--- src/rtl/bitplane_stream_encoder.sv ---
// bitplane_stream_encoder: transposes a captured word vector into bit-planes and packs the non-zero ones.
// Optional feature macro BITPLANE_ENC_STATS_EN adds a saturating stat_planes counter output.
module bitplane_stream_encoder #(
    parameter int WORD_W     = 8,
    parameter int N_WORDS    = 16,
    parameter int GROUP_SIZE = 8,
    parameter int MEM_BW     = 128,
    localparam int N_GROUPS  = N_WORDS / GROUP_SIZE,
    localparam int N_PLANES  = N_GROUPS * WORD_W,
    localparam int NPW       = $clog2(N_PLANES + 1)
) (
    input  logic                            clk,
    input  logic                            rst_n,
    input  logic                            in_valid,
    output logic                            in_ready,
    input  logic [N_WORDS-1:0][WORD_W-1:0]  to_encode,
    output logic                            out_valid,
    input  logic                            out_ready,
    output logic [N_PLANES-1:0]             mask,
    output logic [MEM_BW-1:0]               encoded,
    output logic [NPW-1:0]                  n_planes
`ifdef BITPLANE_ENC_STATS_EN
    ,
    output logic [31:0]                     stat_planes
`endif
);
    localparam int BW   = $clog2(WORD_W);
    localparam int GW   = N_GROUPS > 1 ? $clog2(N_GROUPS) : 1;
    localparam int PTRW = $clog2(MEM_BW + 1);

    typedef enum logic [1:0] {IDLE, SCAN, DONE} state_t;

    state_t                          state, state_nx;
    logic [N_WORDS-1:0][WORD_W-1:0]  data;
    logic [NPW-1:0]                  plane_cnt;
    logic [GW-1:0]                   grp;
    logic [BW-1:0]                   bit_idx;
    logic [PTRW-1:0]                 ptr_off;
    logic [N_WORDS-1:0]              col;
    logic [GROUP_SIZE-1:0]           plane_lo, plane_rev;
    logic [N_PLANES-1:0]             mask_bit;
    logic [MEM_BW-1:0]               enc_bits;
    logic                            plane_nz, last_plane, accept;

    assign accept     = in_valid && in_ready;
    assign last_plane = plane_cnt == NPW'(N_PLANES - 1);

    // Current plane: bit column of every word, narrowed to the active group, lowest word at the top.
    always_comb begin
        for (int i = 0; i < N_WORDS; i++) col[i] = data[i][bit_idx];
        plane_lo = GROUP_SIZE'(col >> (int'(grp) * GROUP_SIZE));
        for (int k = 0; k < GROUP_SIZE; k++) plane_rev[GROUP_SIZE-1-k] = plane_lo[k];
        plane_nz = |plane_rev;
        mask_bit = N_PLANES'(1) << ((N_GROUPS - 1 - int'(grp)) * WORD_W + int'(bit_idx));
        enc_bits = (MEM_BW'(plane_rev) << (MEM_BW - GROUP_SIZE)) >> ptr_off;
    end

    // State register.
    always_ff @(posedge clk) begin
        if (!rst_n) state <= IDLE;
        else        state <= state_nx;
    end

    // Next state: accept wins, the scan ends on the last plane, results leave on out_ready.
    always_comb begin
        state_nx = accept                         ? SCAN :
                   (state == SCAN && last_plane)  ? DONE :
                   (state == DONE && out_ready)   ? IDLE : state;
    end

    // Handshake outputs decoded from the state.
    always_comb begin
        in_ready  = state == IDLE || (state == DONE && out_ready);
        out_valid = state == DONE;
    end

    // Datapath: capture on accept, then fold one plane per SCAN cycle into the results.
    always_ff @(posedge clk) begin
        if (!rst_n) begin
            data      <= '0;
            mask      <= '0;
            encoded   <= '0;
            n_planes  <= '0;
            ptr_off   <= '0;
            plane_cnt <= '0;
            grp       <= '0;
            bit_idx   <= BW'(WORD_W - 1);
        end else if (accept) begin
            data      <= to_encode;
            mask      <= '0;
            encoded   <= '0;
            n_planes  <= '0;
            ptr_off   <= '0;
            plane_cnt <= '0;
            grp       <= '0;
            bit_idx   <= BW'(WORD_W - 1);
        end else if (state == SCAN) begin
            plane_cnt <= plane_cnt + 1'b1;
            bit_idx   <= bit_idx == '0 ? BW'(WORD_W - 1) : bit_idx - 1'b1;
            grp       <= bit_idx == '0 ? grp + 1'b1 : grp;
            if (plane_nz) begin
                mask     <= mask | mask_bit;
                encoded  <= encoded | enc_bits;
                ptr_off  <= ptr_off + PTRW'(GROUP_SIZE);
                n_planes <= n_planes + 1'b1;
            end
        end
    end

`ifdef BITPLANE_ENC_STATS_EN
    logic [32:0] stat_sum;

    assign stat_sum = {1'b0, stat_planes} + 33'(n_planes);

    // Running total of emitted non-zero planes, pinned at all-ones once it would overflow.
    always_ff @(posedge clk) begin
        if (!rst_n)                      stat_planes <= '0;
        else if (out_valid && out_ready) stat_planes <= stat_sum[32] ? '1 : stat_sum[31:0];
    end
`endif

endmodule

--- config.mk ---
export PLATFORM = ihp-sg13g2
export DESIGN_NAME = bitplane_stream_encoder
export DESIGN_NICKNAME = d
export VERILOG_FILES = /design/src/rtl/bitplane_stream_encoder.sv
export SDC_FILE = /design/constraint.sdc
export NUM_CORES = 1
export LEC_CHECK = 0
export BUFFER_PORTS_ARGS = -buffer_cell sg13g2_buf_2
export CORE_ASPECT_RATIO = 1.75
export CORE_MARGIN = 20
export CORE_UTILIZATION = 60
export CTS_CLUSTER_SIZE = 8
export DETAILED_ROUTE_END_ITERATION = 7
export GPL_ROUTABILITY_DRIVEN = 0
export GPL_TIMING_DRIVEN = 0
export PLACE_DENSITY = 0.88
export SLEW_MARGIN = 30
export SYNTH_ARGS = -nofsm -noshare
export SYNTH_HDL_FRONTEND = slang
export SYNTH_SLANG_ARGS = --single-unit
--- constraint.sdc ---
create_clock -name clk -period 4.2 [get_ports clk]
set_clock_uncertainty 0.05 [all_clocks]
set_input_delay 1.26 -clock clk [delete_from_list [all_inputs] [get_ports clk]]
set_output_delay 1.26 -clock clk [all_outputs]
set_load 0.005 [all_outputs]
==> out/results.ini, run 1 <==
[critical_path]
startpoint_type=flop
critPathMaxStageDelay_ns=0.41
crit_path_start=bit_idx[0]$_SDFFE_PP1P_
endpoint_kind=flop
path_class=flop to flop
slowest_stage=buf_1
reg2reg_slack_ns=1.14
cp_max_fo=8
worstSetupEndpoint=ptr_off[4]$_SDFFE_PP0P_
reg2reg_from=bit_idx[0]$_SDFFE_PP1P_
r2r_cells=14
critPathRequiredTime_ns=4.33
arrival_ns=3.20
crit_chain=buf_16 > buf_16 > buf_1 > buf_16 > buf_1 > mux4_1 > mux2_1 > nor4_1 > mux2_2 > a21oi_2 > buf_4 > buf_1 > a21o_1 > a21oi_2
reg2reg_to=ptr_off[4]$_SDFFE_PP0P_

[power]
power_mw=6.723
power_density_nw_per_um2=213.7
p_leak_nw=764.3
peakVddDrop_uv=4923

[cells_and_area]
design_area_um2=31460
nets=1982
fillCellCount=1396
seqCellArea_um2=14350
stdcell_count=1852
layout-drive-gt1-share=0.1928
area_growth_pct=29.94
final_cell_mix=dfrbpq_1 (293), tiehi (293), buf_2 (292)
multiInputGateArea_um2=8871
final_util=0.7952
diodes=0

[sta]
post-route-min-period_ns=3.065
relSlewSlack=0.6889
setup_viol=0
fmax_mhz=326.3
setup_ws_ns=1.136
period_share=0.7296
fin_tns_setup_ns=0
grt_setup_unrepaired=no
finalHoldViolCount=0
worst_pin_slew_ns=0.7802
slew_viol_final=0
holdWs_ns=0.2284
drv_fanout=0

[cts]
clock_sinks=293
clk_transition_reported_paths_ns=0.03
cts.path.max_buffers=3
h-tree-depth=3
cts_buffers=46
cts.repair.resized=0
postCtsSetupBuffers=0
cts_tree=built
clkLatencyLatePin_ns=0.31
clockRootBuffer=buf_8
holdBufCountCts=0

[yosys]
synth.distinct_cells=31
syn_area_um2=24210
synthTopCellsByArea=dfrbpq_1 (59%), mux2_1 (11%), and2_1 (5.3%)
yosysSeqAreaShare=0.5929
synth_top_area_cell=dfrbpq_1
synthCells=1156
yosysTopAreaCellShare=0.5929
ys_ff_latch=293
yosys_warnings=1
syn_avg_cell_area_um2=20.94

[grt]
first_global_vias=10420
track_usage=0.1281
antenna_found_initial=0
grt_max_degree=9
grt_pass1_wl_um=83180
grt_overflow=0

[floorplan]
tap_cells=0
io_pins=283
die-width_um=191.8
fp.dieH_um=305.7
fp-row-count=69
floorplan.die_area_um2=58650
coreArea_um2=39560
initial_core_util=0.6120

[placement]
place_hpwl_um=45190
portBuffers=281
dp_slack_ns=1.130
place_area_um2=29410
placed_cells=1802

[route]
drc=0
drtAntennaViolNets=0
detail_route.wl_per_cell_um=30.91
routed_wl_um=57250
dr.pass1.iters=5
num_vias=10420
detail_route.vias_per_cell=5.625
drt_iter0_drc=757

[status]
outcome=completed

[job]
maxCapViolCount=0

[worst_hold_path]
hold_path.class=flop to flop

[sequential cells by signal, indices dropped and copies added, names as in the netlist]
signal	count
data	128
encoded	128
mask	16
n_planes	5
plane_cnt	5
ptr_off	5
bit_idx	3
state	2
grp	1
[per-layer routing]
layer | vias up | routed length (um) | GRT usage
Metal5 | - | 0 | 0
Metal2 | 4754 | 31840 | 0.3565
Metal1 | 5294 | - | -
Metal4 | 0 | 3092 | 0.004514
Metal3 | 370 | 22320 | 0.1716
[cell families (layout without fill, tap and decap cells)]
logic type	count (synthesis)	count (layout)	share of synthesized area
other	1	293	0.0002998
muxes	184	184	0.1635
DFF	293	293	0.5929
buffers and inverters	110	514	0.04040
xor gates and xnor gates	11	11	0.006595
and+or+nand+nor	392	392	0.1325
AOI/OAI and AO/OA	165	165	0.06378
[worst max-delay path: cells and delay by family (launching register included)]
kind | cells | cell delay (ns)
buf+inv | 7 | 1.44
mux | 3 | 0.77
compound gates | 3 | 0.32
flops | 1 | 0.21
simple gates | 1 | 0.16
[Yosys cell counts]
cell and instances:
nor2_1 122, nand3_1 13, nor3_1 10, dfrbpq_1 293, nand2b_1 7, nor2b_1 5
buf_1 76, o21ai_1 50, tiehi 1, or3_1 3, xnor2_1 9, nand2_1 84
a221oi_1 1, nor4_1 3, nand3b_1 2, and2_1 141, mux4_1 31, buf_2 11
buf_8 2, a21oi_2 4, a22oi_1 1, a21o_1 5, nand4_1 1, mux2_2 1
buf_4 5, or2_1 1, xor2_1 2, mux2_1 152, a21oi_1 104, buf_16 3
inv_1 13
[power by group]
group / switching [mW] / internal, mW
sequential: 0.0310 / 3.88
clock: 0.802 / 1.55
combinational: 0.226 / 0.232
[worst min path at each step]
| stage | from | to | slack [ns] | depth (start not counted) |
|---|---|---|---|---|
| after floorplan | encoded[100]$_SDFFE_PP0P_ | encoded[100]$_SDFFE_PP0P_ | 0.22 | 2 |
| after global placement | encoded[21]$_SDFFE_PP0P_ | encoded[21]$_SDFFE_PP0P_ | 0.22 | 2 |
| after detailed placement | encoded[39]$_SDFFE_PP0P_ | encoded[39]$_SDFFE_PP0P_ | 0.22 | 2 |
| after CTS | encoded[62]$_SDFFE_PP0P_ | encoded[62]$_SDFFE_PP0P_ | 0.23 | 2 |
| after global routing | encoded[62]$_SDFFE_PP0P_ | encoded[62]$_SDFFE_PP0P_ | 0.24 | 2 |
| final | mask[8]$_SDFFE_PP0P_ | mask[8]$_SDFFE_PP0P_ | 0.23 | 2 |
[cell type report]
class | count | area share
tie cells | 293 | 0.06760
flip-flops and latches | 293 | 0.4563
plain buffers | 97 | 0.02884
repair buffers | 354 | 0.09788
clock buffers | 50 | 0.06517
inverters | 13 | 0.002249
multi-input cells | 752 | 0.2820
Note: power is estimated with default switching activity, not from simulation.
==> inputs of run 2 (changes only) <==
--- a/config.mk
+++ b/config.mk
@@ -8,12 +8,12 @@
 export BUFFER_PORTS_ARGS = -buffer_cell sg13g2_buf_2
 export CORE_ASPECT_RATIO = 1.75
 export CORE_MARGIN = 20
-export CORE_UTILIZATION = 60
+export CORE_UTILIZATION = 50
 export CTS_CLUSTER_SIZE = 8
 export DETAILED_ROUTE_END_ITERATION = 7
 export GPL_ROUTABILITY_DRIVEN = 0
 export GPL_TIMING_DRIVEN = 0
-export PLACE_DENSITY = 0.88
+export PLACE_DENSITY = 0.78
 export SLEW_MARGIN = 30
 export SYNTH_ARGS = -nofsm -noshare
 export SYNTH_HDL_FRONTEND = slang
==> constraint.sdc (replaced) <==
create_clock -name clk -period 2.75 [get_ports clk]
set_clock_uncertainty 0.05 [all_clocks]
set_input_delay 0.825 -clock clk [delete_from_list [all_inputs] [get_ports clk]]
set_output_delay 0.825 -clock clk [all_outputs]
set_load 0.005 [all_outputs]
==> run 2 against run 1 <==
Against the previous run:
- first-iteration DRC count is 34% lower
- utilization is 13 points lower
- non-clock buffer count stayed put
- critical path type unchanged
- highest routed layer is now Metal5
- cell count stayed put
- critical path depth stayed put
- largest cell class unchanged
- largest power group unchanged
==> out/results.ini, run 2 (synthesis gave the netlist of run 1 again) <==
[status]
outcome=completed  ; unchanged

[critical_path]
startpoint_type=flop  ; unchanged
reg2reg_from=bit_idx[0]$_SDFFE_PP1P_  ; unchanged
critPathRequiredTime_ns=2.84  ; was 4.33 ns
cp_common_cell=buf_16
crit_path_start=bit_idx[0]$_SDFFE_PP1P_  ; unchanged
arrival_ns=2.64  ; was 3.20 ns
endpoint_kind=flop  ; unchanged
slowest_stage=mux4_1  ; was buf_1
r2r_cells=14  ; unchanged
crit_chain=buf_16 > buf_16 > buf_4 > buf_16 > buf_2 > mux4_1 > mux2_1 > nor4_1 > mux2_2 > a21oi_2 > buf_4 > buf_1 > a21o_1 > a21oi_2  ; was buf_16 > buf_16 > buf_1 > buf_16 > buf_1 > mux4_1 > mux2_1 > nor4_1 > mux2_2 > a21oi_2 > buf_4 > buf_1 > a21o_1 > a21oi_2
critPathMaxStageDelay_ns=0.31  ; was 0.41 ns
cp_max_fo=8  ; unchanged
path_class=flop to flop  ; unchanged

[placement]
place_area_um2=29410  ; unchanged
portBuffers=281  ; unchanged
placed_cells=1802  ; unchanged
dp_slack_ns=-0.3453  ; was 1.130 ns
place_hpwl_um=45910  ; was 45190 um

[floorplan]
die-width_um=206.3  ; was 191.8 um
fp.dieH_um=331.1  ; was 305.7 um
floorplan.die_area_um2=68320  ; was 58650 um2
initial_core_util=0.5074  ; was 0.6120
coreArea_um2=47710  ; was 39560 um2
io_pins=283  ; unchanged
fp-row-count=76  ; was 69
tap_cells=0  ; unchanged

[cells_and_area]
nets=1982  ; unchanged
stdcell_count=1852  ; unchanged
design_area_um2=31660  ; was 31460 um2
area_growth_pct=30.79  ; was 29.94%
largestRegisters=data (128), encoded (128), mask (16)  ; unchanged
layout-drive-gt1-share=0.1938  ; was 0.1928
diodes=0  ; unchanged
final_cell_mix=buf_2 (293), dfrbpq_1 (293), tiehi (293)  ; was dfrbpq_1 (293), tiehi (293), buf_2 (292)

[route]
dr.pass1.iters=4  ; was 5
detail_route.vias_per_cell=5.416  ; was 5.625
num_vias=10030  ; was 10420
drtAntennaViolNets=0  ; unchanged
detail_route.wl_per_cell_um=30.07  ; was 30.91 um
drc=0  ; unchanged
drt_iter0_drc=499  ; was 757
routed_wl_um=55680  ; was 57250 um

[grt]
track_usage=0.1082  ; was 0.1281
antenna_found_initial=0  ; unchanged
grt_max_degree=9  ; unchanged
first_global_vias=10510  ; was 10420
grt_pass1_wl_um=81290  ; was 83180 um
grt_overflow=0  ; unchanged

[sta]
grt_setup_unrepaired=no  ; unchanged
setup_ws_ns=0.1988  ; was 1.136 ns
finalHoldViolCount=0  ; unchanged
slew_viol_final=0  ; unchanged
drv_fanout=0  ; unchanged
post-route-min-period_ns=2.551  ; was 3.065 ns
period_share=0.9277  ; was 0.7296
relSlewSlack=0.6197  ; was 0.6889
setup_viol=0  ; unchanged
fmax_mhz=392.0  ; was 326.3 MHz
worst_pin_slew_ns=0.9535  ; was 0.7802 ns

[power]
peakVddDrop_uv=3852  ; was 4923 uV
power_frac_comb=0.066  ; was 0.068
switching_share=0.1567  ; was 0.1576
switching_power_mw=1.654  ; was 1.059 mW
seqPwrFrac=0.566  ; was 0.581
power_mw=10.55  ; was 6.723 mW
power_density_nw_per_um2=333.2  ; was 213.7 nW/um2
p_int_mw=8.895  ; was 5.663 mW
clkPwrFrac=0.368  ; was 0.350
p_leak_nw=1223  ; was 764.3 nW

[cts]
clkLatencyLatePin_ns=0.27  ; was 0.31 ns
clk_transition_reported_paths_ns=0.02  ; was 0.03 ns
cts_tree=built  ; unchanged
cts.path.max_buffers=3  ; unchanged
clockRootBuffer=buf_16  ; was buf_8
h-tree-depth=3  ; unchanged
clock_sinks=293  ; unchanged
cts_buffers=46  ; unchanged
postCtsSetupBuffers=0  ; unchanged
holdBufCountCts=0  ; unchanged

[job]
maxCapViolCount=0  ; unchanged

[worst_hold_path]
min_from=mask[9]$_SDFFE_PP0P_  ; was mask[8]$_SDFFE_PP0P_
hold_path.class=flop to flop  ; unchanged
hold_depth=2  ; unchanged

-- run 2: cell count changes in the layout (fill, tap and decap cells not counted) --
cell / delta
buf_16: +9
buf_8: -9
buf_1: -2
buf_2: +1
buf_4: +1
-- run 2: timing repair --
action	in CTS	in global routing
pin swaps	0	0
setup endpoints to repair	64	3
resized for setup	2	1
-- run 2: area by class of cell --
type	count	area (um2)
fill	2224	16050
sequential	293	14350
multi-input combinational	752	8871
timing repair buffer	354	3088
clock buffer	50	2246
inverter	13	70.76
buffer	97	907.2
tie	293	2126
-- run 2: worst paths after layout --
path,endpoint,slack (ns)
setup reg to reg,ptr_off[4]$_SDFFE_PP0P_,0.20
hold reg to reg,mask[9]$_SDFFE_PP0P_,0.23
hold / removal,mask[9]$_SDFFE_PP0P_,0.23
setup / recovery,ptr_off[4]$_SDFFE_PP0P_,0.20
-- run 2: through the flow --
| stage | util | TNS (ns) | hold slack, ns |
|---|---|---|---|
| finish | 0.6636 | 0 | 0.2289 |
| detailed placement | 0.6164 | -11.54 | 0.2228 |
| floorplan | - | 0 | 0.2193 |
| CTS | 0.6635 | 0 | 0.2295 |
| global route | 0.6636 | 0 | 0.2436 |
| global placement | 0.6053 | 0 | 0.2196 |
-- run 2: power groups by stage --
| stage | registers, mW | logic, mW | clock network (mW) |
|---|---|---|---|
| finish | 5.97 | 0.693 | 3.89 |
| global route | 5.98 | 0.754 | 4.06 |
| CTS | 5.97 | 0.687 | 3.91 |
| detailed placement | 6.02 | 0.684 | 0 |
| global placement | 6.01 | 0.635 | 0 |
| floorplan | 6.00 | 0.465 | 0 |
-- run 2: routing by layer --
layer   GRT usage  wire length, um  vias up
Metal1          -                -     5287
Metal2     0.2973            31960     4535
Metal3     0.1500            22130      203
Metal4   0.002486             1590        6
Metal5          0                9        -
-- run 2: critical path: cells and delay by family (launching register included) --
family                 cells  cell delay (ns)
buffers and inverters      7             0.98
flip-flops                 1             0.21
AO/OA/AOI/OAI              3             0.32
multiplexers               3             0.70
AND/OR/NAND/NOR            1             0.16
==> inputs of run 3 (changes only) <==
--- a/config.mk
+++ b/config.mk
@@ -5,12 +5,12 @@
 export SDC_FILE = /design/constraint.sdc
 export NUM_CORES = 1
 export LEC_CHECK = 0
-export BUFFER_PORTS_ARGS = -buffer_cell sg13g2_buf_2
 export CORE_ASPECT_RATIO = 1.75
 export CORE_MARGIN = 20
-export CORE_UTILIZATION = 50
+export CORE_UTILIZATION = 56
 export CTS_CLUSTER_SIZE = 8
 export DETAILED_ROUTE_END_ITERATION = 7
+export DONT_BUFFER_PORTS = 1
 export GPL_ROUTABILITY_DRIVEN = 0
 export GPL_TIMING_DRIVEN = 0
 export PLACE_DENSITY = 0.78
==> run 3 against run 2 <==
Against the previous run:
- the flow now finishes with violations (fanout limit)
- critical path type unchanged
- combinational power decreased by 11%
- count of clock-buffer cells in the layout unchanged
- via count fell by 9.6%
- total power fell by 3.5%
==> out/results.ini, run 3 (synthesis gave the netlist of run 1 again) <==
[status]
outcome=finished with violations  ; was completed
failed_checks=fanout limit

[critical_path]
startpoint_type=flop  ; unchanged
endpoint_kind=flop  ; unchanged
slowest_stage=mux4_1  ; unchanged
cp_top_family=buffers and inverters  ; unchanged
path_class=flop to flop  ; unchanged
critPathMaxStageDelay_ns=0.30  ; was 0.31 ns
critPathBufInv=7  ; unchanged
cp_common_cell=buf_16  ; unchanged
crit_chain=buf_16 > buf_16 > buf_4 > buf_16 > buf_2 > mux4_1 > mux2_1 > nor4_1 > mux2_2 > a21oi_2 > buf_4 > buf_1 > a21o_1 > a21oi_2  ; unchanged
cp_max_fo=8  ; unchanged
critPathRequiredTime_ns=2.89  ; was 2.84 ns
arrival_ns=2.64  ; about the same

[placement]
dp_slack_ns=-0.3121  ; was -0.3453 ns
place_area_um2=26830  ; was 29410 um2
portBuffers=0  ; was 281
place_hpwl_um=43170  ; was 45910 um

[power]
power_mw=10.18  ; was 10.55 mW
switching_share=0.1554  ; was 0.1567
power_frac_comb=0.061  ; was 0.066
power_density_nw_per_um2=352.2  ; was 333.2 nW/um2
p_leak_nw=1061  ; was 1223 nW
peakVddDrop_uv=6776  ; was 3852 uV
seqPwrFrac=0.586  ; was 0.566
switching_power_mw=1.582  ; was 1.654 mW
clkPwrFrac=0.353  ; was 0.368
p_int_mw=8.599  ; was 8.895 mW

[cells_and_area]
area_growth_pct=19.42  ; was 30.79%
multiInputGateArea_um2=8871  ; unchanged
nets=1700  ; was 1982
diodes=0  ; unchanged
final_cell_mix=dfrbpq_1 (293), tiehi (293), mux2_1 (152)  ; was buf_2 (293), dfrbpq_1 (293), tiehi (293)
layout-drive-gt1-share=0.04968  ; was 0.1938
design_area_um2=28910  ; was 31660 um2
seqCellArea_um2=14350  ; unchanged
fillCellCount=1856  ; was 2224
largestRegisters=data (128), encoded (128), mask (16)  ; unchanged

[floorplan]
fp.dieH_um=315.1  ; was 331.1 um
tap_cells=0  ; unchanged
die-width_um=197.2  ; was 206.3 um
fp-row-count=72  ; was 76
initial_core_util=0.5667  ; was 0.5074
io_pins=283  ; unchanged
coreArea_um2=42720  ; was 47710 um2
floorplan.die_area_um2=62120  ; was 68320 um2

[grt]
first_global_vias=9125  ; was 10510
antenna_found_initial=0  ; unchanged
grt_max_degree=11  ; was 9
grt_pass1_wl_um=75690  ; was 81290 um
track_usage=0.1109  ; was 0.1082
grt_overflow=0  ; unchanged

[route]
num_vias=9069  ; was 10030
dr.pass1.iters=4  ; unchanged
detail_route.vias_per_cell=5.776  ; was 5.416
routed_wl_um=52440  ; was 55680 um
drtAntennaViolNets=0  ; unchanged
drc=0  ; unchanged
drt_iter0_drc=508  ; was 499
detail_route.wl_per_cell_um=33.40  ; was 30.07 um

[cts]
clkLatencyLatePin_ns=0.31  ; was 0.27 ns
cts.path.max_buffers=3  ; unchanged
clock_sinks=293  ; unchanged
h-tree-depth=3  ; unchanged
clk_transition_reported_paths_ns=0.03  ; was 0.02 ns
cts_buffers=46  ; unchanged
clockRootBuffer=buf_8  ; was buf_16
cts_tree=built  ; unchanged

[sta]
post-route-min-period_ns=2.506  ; was 2.551 ns
slew_viol_final=0  ; unchanged
period_share=0.9112  ; was 0.9277
setup_viol=0  ; unchanged
finalHoldViolCount=0  ; unchanged
fmax_mhz=399.1  ; was 392.0 MHz
grt_setup_unrepaired=no  ; unchanged
drv_fanout=1  ; was 0
holdWs_ns=0.2460  ; was 0.2289 ns
relSlewSlack=0.7273  ; was 0.6197
setup_ws_ns=0.2441  ; was 0.1988 ns
worst_pin_slew_ns=0.6839  ; was 0.9535 ns
fin_tns_setup_ns=0  ; unchanged

[worst_hold_path]
hold_path.class=flop to flop  ; unchanged

[job]
maxCapViolCount=0  ; unchanged

## run 3: cell types whose count changed in the layout (fill, tap and decap cells not counted)
cell,before,now
buf_1,147,146
buf_16,52,43
buf_2,293,12
buf_8,3,12
## run 3: cell type report
cell class / count / area share
Buffer: 97 / 0.03138
Clock buffer: 50 / 0.07092
Inverter: 13 / 0.002448
Multi-Input combinational cell: 752 / 0.3068
Sequential cell: 293 / 0.4965
Tie cell: 293 / 0.07355
Timing Repair Buffer: 72 / 0.01839
## run 3: worst register-to-register path: cells and delay by family (launching register included)
family | cells | stage delay, ns
flip-flops | 1 | 0.22
multiplexers | 3 | 0.71
AND/OR/NAND/NOR | 1 | 0.17
AO/OA/AOI/OAI | 3 | 0.30
buffers and inverters | 7 | 0.94
## run 3: through the flow
step | std cells | utilization
floorplan | 1448 | -
global placement | 1448 | 0.6163
detailed placement | 1517 | 0.6281
CTS | 1567 | 0.6761
global route | 1570 | 0.6768
finish | 1570 | 0.6768
## run 3: final timing paths
kind	end	depth (start not counted)	slack (ns)	startpoint
setup / recovery	ptr_off[4]$_SDFFE_PP0P_	14	0.24	bit_idx[0]$_SDFFE_PP1P_
hold / removal	encoded[22]$_SDFFE_PP0P_	2	0.25	encoded[22]$_SDFFE_PP0P_
setup reg to reg	ptr_off[4]$_SDFFE_PP0P_	14	0.24	bit_idx[0]$_SDFFE_PP1P_
hold reg to reg	encoded[22]$_SDFFE_PP0P_	2	0.25	encoded[22]$_SDFFE_PP0P_
## run 3: metal layers
layer	track usage	routed length, um	vias to the layer above
Metal1	-	-	4734
Metal3	0.1599	21750	206
Metal2	0.2987	29180	4127
Metal4	0.001289	1513	2
Metal5	0	6	-
## run 3: timing repair
item	4_1_cts	5_1_grt
setup endpoints to repair	64	2
gates resized for setup	2	1
setup buffers	0	0
hold buffers	0	0
## run 3: power by group through the flow
stage                     combinational, mW  clock, mW  sequential, mW
after CTS                             0.609       3.61            5.97
after floorplan                       0.465          0            6.00
after global placement                0.559          0            6.01
after detailed placement              0.606          0            6.02
after global routing                  0.672       3.74            5.98
final                                 0.618       3.60            5.97
